## src/rtl/mem_arbiter.sv

```systemverilog
// rtl/mem_arbiter.sv - two-port memory arbiter with starvation guard and WAIT timeout
module mem_arbiter #(
  parameter int MAX_CONSEC = 4,
  parameter int TIMEOUT    = 255
) (
  input  logic        clk,
  input  logic        rst,
  input  logic        p0_req,
  input  logic [31:0] p0_addr,
  input  logic [31:0] p0_wdata,
  input  logic        p0_we,
  output logic        p0_ack,
  output logic [31:0] p0_rdata,
  input  logic        p1_req,
  input  logic [31:0] p1_addr,
  input  logic [31:0] p1_wdata,
  input  logic        p1_we,
  output logic        p1_ack,
  output logic [31:0] p1_rdata,
  output logic        mem_req,
  output logic [31:0] mem_addr,
  output logic [31:0] mem_wdata,
  output logic        mem_we,
  input  logic [31:0] mem_rdata,
  input  logic        mem_done,
  output logic        owner,
  output logic        timeout_err
);

  localparam int CW = $clog2(MAX_CONSEC + 1);
  localparam int WW = $clog2(TIMEOUT + 1);
  localparam logic [CW-1:0] CMAX  = CW'(MAX_CONSEC);
  localparam logic [WW-1:0] WLAST = WW'(TIMEOUT - 1);

  typedef enum logic [1:0] {IDLE, ISSUE, WAIT, RESP} state_t;

  state_t         state;
  logic [CW-1:0]  consec_cnt;
  logic [WW-1:0]  wait_cnt;
  logic           p1_wins;
  logic           finish;
  logic [31:0]    resp_data;

  // Port 1 only wins on its own, or once port 0 has used up its consecutive budget.
  assign p1_wins   = p1_req && (!p0_req || consec_cnt == CMAX);
  assign finish    = mem_done || (wait_cnt == WLAST);
  assign resp_data = mem_done ? mem_rdata : 32'hFFFF_FFFF;

  always_ff @(posedge clk or negedge rst) begin
    if (!rst) begin
      state       <= IDLE;
      consec_cnt  <= '0;
      wait_cnt    <= '0;
      mem_req     <= 1'b0;
      mem_addr    <= '0;
      mem_wdata   <= '0;
      mem_we      <= 1'b0;
      p0_ack      <= 1'b0;
      p1_ack      <= 1'b0;
      p0_rdata    <= '0;
      p1_rdata    <= '0;
      owner       <= 1'b0;
      timeout_err <= 1'b0;
    end else begin
      case (state)
        IDLE: begin
          if (p0_req || p1_req) begin
            owner     <= p1_wins;
            mem_addr  <= p1_wins ? p1_addr  : p0_addr;
            mem_wdata <= p1_wins ? p1_wdata : p0_wdata;
            mem_we    <= p1_wins ? p1_we    : p0_we;
            mem_req   <= 1'b1;
            state     <= ISSUE;
            if (p1_wins || !p1_req)
              consec_cnt <= '0;
            else if (consec_cnt != CMAX)
              consec_cnt <= consec_cnt + CW'(1);
          end
        end
        ISSUE: begin
          mem_req  <= 1'b0;
          wait_cnt <= '0;
          state    <= WAIT;
        end
        WAIT: begin
          if (!mem_done)
            wait_cnt <= wait_cnt + WW'(1);
          if (finish) begin
            if (owner) begin
              p1_rdata <= resp_data;
              p1_ack   <= 1'b1;
            end else begin
              p0_rdata <= resp_data;
              p0_ack   <= 1'b1;
            end
            if (!mem_done)
              timeout_err <= 1'b1;
            state <= RESP;
          end
        end
        RESP: begin
          p0_ack <= 1'b0;
          p1_ack <= 1'b0;
          state  <= IDLE;
        end
        default: state <= IDLE;
      endcase
    end
  end

endmodule

```

## config.mk

```make
export PLATFORM = ihp-sg13g2
export DESIGN_NAME = mem_arbiter
export DESIGN_NICKNAME = d
export VERILOG_FILES = /design/src/rtl/mem_arbiter.sv
export SDC_FILE = /design/constraint.sdc
export NUM_CORES = 1
export LEC_CHECK = 0
export BUFFER_PORTS_ARGS = -buffer_cell sg13g2_buf_2
export CAP_MARGIN = 20
export CORE_MARGIN = 18
export CORE_UTILIZATION = 44
export DETAILED_ROUTE_END_ITERATION = 16
export PLACE_DENSITY = 0.76
export SYNTH_ARGS = -nofsm -noshare
export SYNTH_HDL_FRONTEND = slang
export SYNTH_SLANG_ARGS = --single-unit
```

## constraint.sdc

```tcl
create_clock -name clk -period 1 [get_ports clk]
set_input_delay 0.2 -clock clk [delete_from_list [all_inputs] [get_ports clk]]
set_output_delay 0.2 -clock clk [all_outputs]
set_load 0.02 [all_outputs]
```

==> results.yml, run 1 <==
layout:
  syn2layout_area_growth_pct: 60.9
  final_area_um2: 19500
  drive_above_1_share_pct: 42.4
  most-common-layout-cells: "buf_2 (326), inv_1 (153), dfrbpq_1 (139)"
  seqCellArea_um2: 7220
  fillers: 1048
  multi_input_area_um2: 3880
  final_common_cell: "buf_2"
  insertedDiodeCount: 0
  final_nets: 1391
  finalCoreUtilization_pct: 72.5
clocking:
  clock_path_buffers: 3
  root_buffer: "buf_8"
  htreeDepth: 5
  clkTransAtPathRegs_ns: 0.03
  cts.sink_count: 147
  numCtsBuffers: 49
  cts_tree: "done"
  clk_latency_ns: 0.37
min_path:
  hold_start: "p0_wdata[10]"
  hp-class: "in -> reg"
synthesis:
  synthMuxAreaShare_pct: 0
  syn_inst: 724
  synth_ff_type: "dfrbpq_1"
  ys_ff_latch: 147
  syn_avg_cell_area_um2: 16.7
  synth_nets: 891
  syn_area_um2: 12100
  yosys_warnings: 1
  ys_types: 24
  synth-simple-area-share_pct: 10.2
  yosysSeqAreaShare_pct: 59.4
  synth_compound_area_share_pct: 19.2
  synth_comb_area_leader: "compound AO/OA/AOI/OAI gates"
  synth_xor_area_share_pct: 0
placed_design:
  io_buffers: 300
  postPlaceCellArea_um2: 16200
  place_hpwl_um: 26200
  place_congestion: 0.630
critical_path:
  crit_start: "wait_cnt[3]"
  worst-path-max-fanout: 6
  arrival_ns: 1.33
  end_kind: "flip-flop"
  required_ns: 1.23
  reg2reg_from: "wait_cnt[3]"
  crit_type: "reg -> reg"
  startpoint_type: "flip-flop"
detailed_routing:
  drt_first_pass_iters: 4
  wl_um: 36900
  wl_per_cell_um: 29.9
  vias: 7317
  drtIter0Drc: 495
  viasPerCell: 5.92
  route.detailed.drc: 0
  ant_nets: 0
power:
  peakVddDrop_v: 0.0127
  power_density_nw_per_um2: 1490
  leakagePower_nw: 691
  total_power_w: 0.0291
timing:
  hold_ws_ns: 0.0116
  fin_ws_ns: -0.103
  drv_fanout: 1
  fmaxAchievable_mhz: 906
  slew_violations: 0
  finalCriticalPeriod_ns: 1.10
  worst_slew_pin_slew_ns: 0.241
  fin_setup_tns_ns: -4.23
  relSlewSlack_pct: 90.4
  setup_viol: 69
  rsz0062_at_grt: "true"
  fin_crit_sh_pct: 110
  skew_ns: 0.00381
  hold_viol: 0
floorplanning:
  n_tap_cell: 0
  io_pins: 301
  row_count: 43
  die_h_um: 202
  die_area_um2: 40800
  coreArea_um2: 26900
  die_w_um: 202
  start_util_pct: 45.0
global_routing:
  grt_max_degree: 17
  grt_usage_pct: 10.9
  grt_pass1_wl_um: 51100
  first_global_vias: 7255
  gr-total-overflow: 0
  antenna_found_initial: 0
status:
  failed_checks: "max-fanout violations, negative setup slack"
  outcome: "finished with violations"
job:
  drv_cap: 0
==> repair_timing <==
action / in CTS / in global routing
resized for setup: 15 / 113
pin swaps: 33 / 82
endpoints found under the setup margin: 121 / 136
setup buffers: 3 / 10
hold buffers: 33 / 8
hold endpoints to repair: 33 / 8
==> report_power, final <==
part           total (W)  switching [W]  internal (W)
clock network    0.00687        0.00209       0.00478
logic            0.00983        0.00538       0.00445
registers         0.0124       0.000966        0.0114
total             0.0291        0.00844        0.0206
==> cell usage after synthesis (7+ instances only) <==
| cell | count | area share (%) |
|---|---|---|
| nor2_1 | 40 | 2.4 |
| a21oi_1 | 72 | 5.4 |
| dfrbpq_1 | 147 | 59 |
| inv_1 | 140 | 6.3 |
| buf_4 | 7 | 0.84 |
| a22oi_1 | 133 | 12 |
| buf_2 | 17 | 1.3 |
| nor3_1 | 8 | 0.60 |
| o21ai_1 | 18 | 1.3 |
| buf_8 | 7 | 1.4 |
| nor2b_1 | 7 | 0.52 |
| nand2b_1 | 9 | 0.67 |
| nand2_1 | 70 | 4.2 |
| buf_1 | 25 | 1.5 |
==> metrics by stage <==
stage | worst slack [ns] | std cells
2_1_floorplan | -0.0150 | 724
3_3_place_gp | -0.0460 | 1124
3_5_place_dp | -0.107 | 1124
4_1_cts | -0.108 | 1221
5_1_grt | -0.176 | 1235
6_report | -0.103 | 1235
==> flip-flops by register name, indices dropped and copies added (netlist names), 2 cells and up <==
| signal | cells |
|---|---|
| consec_cnt | 3 |
| mem_addr | 32 |
| mem_wdata | 32 |
| p0_rdata | 32 |
| p1_rdata | 32 |
| state | 2 |
| wait_cnt | 8 |
==> per-layer routing <==
layer | track usage (%) | routed length (um) | vias to the layer above
Metal2 | 25.0 | 17600 | 3483
Metal4 | 0.108 | 1660 | 8
Metal5 | 0 | 29 | -
Metal1 | - | - | 3559
Metal3 | 18.9 | 17600 | 267
==> cell families (layout without fill, tap and decap cells) <==
family / count (synthesis) / in the layout
DFF: 147 / 147
buffers and inverters: 196 / 707
and+or+nand+nor: 153 / 153
AOI/OAI and AO/OA: 228 / 228
==> critical path, cell delays in order (launching register included) <==
cell and delay (ns):
dfrbpq_2 0.18, nand4_1 0.18, nor4_2 0.17, o21ai_1 0.13
buf_8 0.13, buf_16 0.08, a22oi_1 0.09
==> worst paths after layout <==
kind / end / slack [ns] / cells past startpoint
max in group asynchronous: p0_rdata[26] / 0.50 / 3
setup reg to reg: p1_rdata[28] / -0.10 / 6
setup / recovery: p1_rdata[28] / -0.10 / 6
hold / removal: mem_wdata[10] / 0.01 / 3
min in group asynchronous: mem_wdata[14] / 0.23 / 2
hold reg to reg: p1_rdata[15] / 0.29 / 2
==> cell type report <==
cell class / instances / area share [%]
repair buffers: 505 / 31.1
clock inverters: 13 / 0.363
inverters: 140 / 3.91
flip-flops and latches: 147 / 37.0
multi-input cells: 381 / 19.9
clock buffers: 49 / 7.71
No activity file was read; power rests on OpenSTA's default activity.
==> inputs of run 2 (changes only) <==
--- a/config.mk
+++ b/config.mk
@@ -10,6 +10,7 @@
 export CORE_MARGIN = 18
 export CORE_UTILIZATION = 44
 export DETAILED_ROUTE_END_ITERATION = 16
+export HOLD_SLACK_MARGIN = 0.08
 export PLACE_DENSITY = 0.76
 export SYNTH_ARGS = -nofsm -noshare
 export SYNTH_HDL_FRONTEND = slang
==> run 2 against run 1 <==
Compared with the run above: design area rose by 12%; critical endpoint is now p1_rdata[0]; cell count up 10%; the run still ends with max-fanout violations, negative setup slack unresolved; critical path type unchanged; routed wire length is 42% higher; hold slack gained 0.14 ns; global-route usage grew 3.7 points; first-iteration DRC count up 94%; via count grew 22%; utilization increased by 8.7 points; sequential power barely moved.
==> results.yml, run 2 (synthesis results as in run 1) <==
power:
  total_power_w: 0.0310
  leakagePower_nw: 625
  peakVddDrop_v: 0.0194
  power_density_nw_per_um2: 1420
critical_path:
  cpMaxStageDelayCell: "dfrbpq_2"
  path_buf_inv: 2
  crit_type: "reg -> reg"
  path_cells: "nand4_1 -> nor4_2 -> o21ai_1 -> buf_8 -> buf_8 -> a22oi_1"
  arrival_ns: 1.35
  end_kind: "flip-flop"
  worst-path-max-fanout: 6
  startpoint_type: "flip-flop"
  crit_top_cell: "buf_8"
  cpPeakStageDelay_ns: 0.18
  required_ns: 1.23
  critical-path-top-delay-family: "simple AND/OR/NAND/NOR gates"
clocking:
  clk_latency_ns: 0.37
  htreeDepth: 5
  root_buffer: "buf_8"
  clock_path_buffers: 3
  numCtsBuffers: 49
  cts.sink_count: 147
  cts_tree: "done"
  clkTransAtPathRegs_ns: 0.03
layout:
  finalCoreUtilization_pct: 81.1
  final_common_cell: "buf_2"
  final_cells: 1360
  drive_above_1_share_pct: 41.3
  final_nets: 1516
  most-common-layout-cells: "buf_2 (323), dlygate4sd3_1 (162), inv_1 (153)"
  insertedDiodeCount: 0
  syn2layout_area_growth_pct: 80.1
status:
  failed_checks: "max-fanout violations, negative setup slack"
  outcome: "finished with violations"
detailed_routing:
  drt_first_pass_iters: 4
  wl_per_cell_um: 38.6
  wl_metal4_um: 6830
  drtIter0Drc: 961
  route.detailed.drc: 0
  dr_wl_metal3_um: 22300
  vias: 8951
  wl_metal2_um: 23200
  viasPerCell: 6.58
  ant_nets: 0
  wl_um: 52500
placed_design:
  io_buffers: 300
  post-place-cells: 1124
  place_congestion: 0.630
  place_hpwl_um: 26200
timing:
  hold_viol: 0
  fin_crit_sh_pct: 112
  relSlewSlack_pct: 89.7
  fin_ws_ns: -0.120
  drv_fanout: 1
  skew_ns: 0.0102
  fmaxAchievable_mhz: 893
  finalCriticalPeriod_ns: 1.12
  rsz0062_at_grt: "true"
  worst_slew_pin_slew_ns: 0.259
  slew_violations: 0
  setup_viol: 111
global_routing:
  gr-total-overflow: 0
  first_global_vias: 8489
  antenna_found_initial: 0
  grt_usage_pct: 14.6
  grt_pass1_wl_um: 67100
  grt_max_degree: 17
floorplanning:
  die_w_um: 202
  start_util_pct: 45.0
  io_pins: 301
  coreArea_um2: 26900
  n_tap_cell: 0
  row_count: 43
  die_h_um: 202
  die_area_um2: 40800
min_path:
  hp-class: "in -> reg"
job:
  drv_cap: 0
-- run 2: layout make-up --
cell class              count  area [um2]
repair buffers            630        8270
multi-input cells         381        4010
clock inverters            13        70.8
inverters                 140         762
flip-flops and latches    147        7220
clock buffers              49        1500
fillers                   762        5080
-- run 2: report_power, final --
| part | total [W] | switching [W] | internal [W] |
|---|---|---|---|
| clock | 0.00707 | 0.00229 | 0.00478 |
| sequential | 0.0126 | 0.00121 | 0.0114 |
| combinational | 0.0113 | 0.00640 | 0.00493 |
-- run 2: layer usage --
| layer | vias up | GRT usage, % | share of wire (%) |
|---|---|---|---|
| Metal4 | 18 | 2.52 | 13 |
| Metal1 | 3821 | - | - |
| Metal5 | - | 0 | 0.23 |
| Metal3 | 808 | 22.3 | 43 |
| Metal2 | 4304 | 35.2 | 44 |
-- run 2: worst paths after layout --
kind / startpoint / slack, ns / to / cells past startpoint
setup / recovery: wait_cnt[3] / -0.12 / p1_rdata[0] / 6
hold / removal: p0_req / 0.15 / consec_cnt[1] / 4
setup reg to reg: wait_cnt[3] / -0.12 / p1_rdata[0] / 6
hold reg to reg: p1_rdata[18] / 0.29 / p1_rdata[18] / 2
max in group asynchronous: rst / 0.43 / mem_addr[10] / 3
min in group asynchronous: rst / 0.24 / mem_wdata[7] / 2
-- run 2: per-stage QoR --
stage | TNS, ns | setup WS [ns] | instance area (um2) | hold slack [ns]
detailed placement | -6.84 | -0.107 | 16200 | 0.278
CTS | -4.31 | -0.108 | 20600 | 0.119
global route | -13.77 | -0.195 | 21800 | 0.133
finish | -6.19 | -0.120 | 21800 | 0.150
global placement | -0.545 | -0.0460 | 16200 | 0.274
floorplan | -0.433 | -0.0150 | 12100 | 0.280
-- run 2: worst reg2reg max path: stages, from the launching register on --
cell and delay [ns]:
dfrbpq_2 0.18, nand4_1 0.18, nor4_2 0.17, o21ai_1 0.13, buf_8 0.13, buf_8 0.09
a22oi_1 0.10
-- run 2: timing repair --
| item | 4_1_cts | 5_1_grt |
|---|---|---|
| endpoints found under the hold margin | 124 | 0 |
| setup buffers | 3 | 14 |
| hold buffers | 162 | 0 |
| endpoints found under the setup margin | 121 | 136 |
| resized for setup | 15 | 165 |
| pin swaps | 33 | 107 |
==> inputs of run 3 (changes only) <==
--- a/config.mk
+++ b/config.mk
@@ -11,7 +11,7 @@
 export CORE_UTILIZATION = 44
 export DETAILED_ROUTE_END_ITERATION = 16
 export HOLD_SLACK_MARGIN = 0.08
-export PLACE_DENSITY = 0.76
+export PLACE_DENSITY = 0.73
 export SYNTH_ARGS = -nofsm -noshare
 export SYNTH_HDL_FRONTEND = slang
 export SYNTH_SLANG_ARGS = --single-unit
==> constraint.sdc (replaced) <==
create_clock -name clk -period 1.28 [get_ports clk]
set_input_delay 0.256 -clock clk [delete_from_list [all_inputs] [get_ports clk]]
set_output_delay 0.256 -clock clk [all_outputs]
set_load 0.02 [all_outputs]
==> run 3 against run 2 <==
Compared with the run above: the flow finishes with violations (max-fanout violations); design area down 16%; first-iteration DRC count is 62% lower; power shrank 31%; count of clock-buffer cells in the layout did not move; combinational power is 43% lower; critical path depth unchanged; worst setup slack better by 0.19 ns; clock power is 24% lower.
==> results.yml, run 3 (synthesis results as in run 1) <==
status:
  outcome: "finished with violations"
  failed_checks: "max-fanout violations"
critical_path:
  startpoint_type: "flip-flop"
  reg2reg_from: "wait_cnt[4]"
  worstSetupEndpoint: "p0_rdata[20]"
  reg2reg_to: "p0_rdata[20]"
  crit_type: "reg -> reg"
  crit_start: "wait_cnt[4]"
  arrival_ns: 1.44
  r2r_slack_ns: 0.07
  worst-path-max-fanout: 8
  required_ns: 1.51
  end_kind: "flip-flop"
  reg2reg_depth: 6
floorplanning:
  io_pins: 301
  n_tap_cell: 0
  coreArea_um2: 26900
  row_count: 43
  die_w_um: 202
  die_h_um: 202
  start_util_pct: 45.0
  die_area_um2: 40800
detailed_routing:
  dr_wl_metal3_um: 17400
  viasPerCell: 5.77
  route.detailed.drc: 0
  drtIter0Drc: 368
  wl_per_cell_um: 28.3
  ant_nets: 0
  wl_um: 34700
  wl_metal4_um: 2030
  wl_metal2_um: 15300
  vias: 7084
  drt_first_pass_iters: 4
timing:
  skew_ns: 0.00637
  setup_viol: 0
  worst_slew_pin_slew_ns: 0.236
  relSlewSlack_pct: 90.6
  hold_viol: 0
  fin_crit_sh_pct: 94.9
  fin_setup_tns_ns: 0
  fmaxAchievable_mhz: 823
  finalCriticalPeriod_ns: 1.21
  fin_ws_ns: 0.0654
  drv_fanout: 1
  slew_violations: 0
layout:
  insertedDiodeCount: 0
  final_nets: 1383
  fillers: 1168
  drive_above_1_share_pct: 32.9
  syn2layout_area_growth_pct: 50.9
  finalCoreUtilization_pct: 68.0
  final_common_cell: "buf_2"
  most-common-layout-cells: "buf_2 (322), inv_1 (153), dfrbpq_1 (145)"
min_path:
  hold_start: "p1_wdata[3]"
  hp-class: "in -> reg"
global_routing:
  use_metal4_pct: 0.801
  first_global_vias: 7499
  gr-total-overflow: 0
  grtUsagemetal2_pct: 24.9
  grt_max_degree: 17
  grtUsagemetal3_pct: 19.5
  grt_pass1_wl_um: 52800
  antenna_found_initial: 0
  grt_busiest_layer: "Metal2"
  grt_usage_pct: 11.2
power:
  peakVddDrop_v: 0.0114
  leakagePower_nw: 726
  power_density_nw_per_um2: 1170
clocking:
  clkTransAtPathRegs_ns: 0.03
  cts.sink_count: 147
  clk_latency_ns: 0.37
  clock_path_buffers: 3
  htreeDepth: 5
  root_buffer: "buf_8"
  numCtsBuffers: 49
  cts_tree: "done"
placed_design:
  place_congestion: 0.615
  io_buffers: 300
  place_hpwl_um: 25900
  dpl_worst_slack_ns: 0.0336
job:
  drv_cap: 0
run 3: cell types whose count changed in the layout (fill, tap and decap cells not counted), moves of 6 or more:
cell	before	now
a21oi_1	25	72
a21oi_2	47	0
buf_1	65	80
buf_16	37	16
buf_4	13	6
buf_8	79	54
dfrbpq_1	139	145
dfrbpq_2	8	2
dlygate4sd3_1	162	68
nand2_1	25	70
nand2_2	45	0
run 3: routing by layer:
| metal | up-vias | part of all wire (%) |
|---|---|---|
| Metal5 | - | 0 |
| Metal4 | 0 | 5.9 |
| Metal3 | 269 | 50 |
| Metal2 | 3267 | 44 |
| Metal1 | 3548 | - |
run 3: power by group:
group,switching [W],internal [W]
Sequential,0.000724,0.00889
Clock,0.00161,0.00373
Combinational,0.00379,0.00269
Total,0.00612,0.0153
run 3: worst max-delay path, stage by stage, from the launching register on:
cell      delay (ns)
dfrbpq_1        0.21
nand4_1         0.18
nor4_2          0.21
o21ai_1         0.12
buf_4           0.12
buf_2           0.12
a22oi_1         0.12
run 3: layout make-up:
type	count	area, um2	area share [%]
Timing Repair Buffer	497	5190	28.4
Sequential cell	147	7200	39.4
Clock buffer	49	1500	8.22
Multi-Input combinational cell	381	3560	19.5
Inverter	140	762	4.16
Clock inverter	13	70.8	0.387
run 3: stage by stage:
stage                     area, um2  hold WS [ns]  total power, W  cells
after floorplan               12100         0.280          0.0129    724
after global placement        15600         0.274          0.0157   1096
after detailed placement      15600         0.276          0.0159   1096
after CTS                     18300        0.0804          0.0214   1225
after global routing          18300        0.0827          0.0224   1227
final                         18300        0.0941          0.0214   1227
run 3: worst min-delay path by stage:
stage	end	slack, ns	cells past startpoint
detailed placement	p1_rdata[19]	0.28	2
global placement	p0_rdata[21]	0.27	2
global route	mem_wdata[15]	0.08	3
CTS	mem_addr[15]	0.08	3
floorplan	consec_cnt[2]	0.28	2
finish	mem_wdata[3]	0.09	3
run 3: repair_timing:
item | in CTS | in global routing
resized for setup | 0 | 4
setup buffers | 0 | 1
setup endpoints to repair | 0 | 19
hold endpoints to repair | 64 | 1
hold buffers | 67 | 1
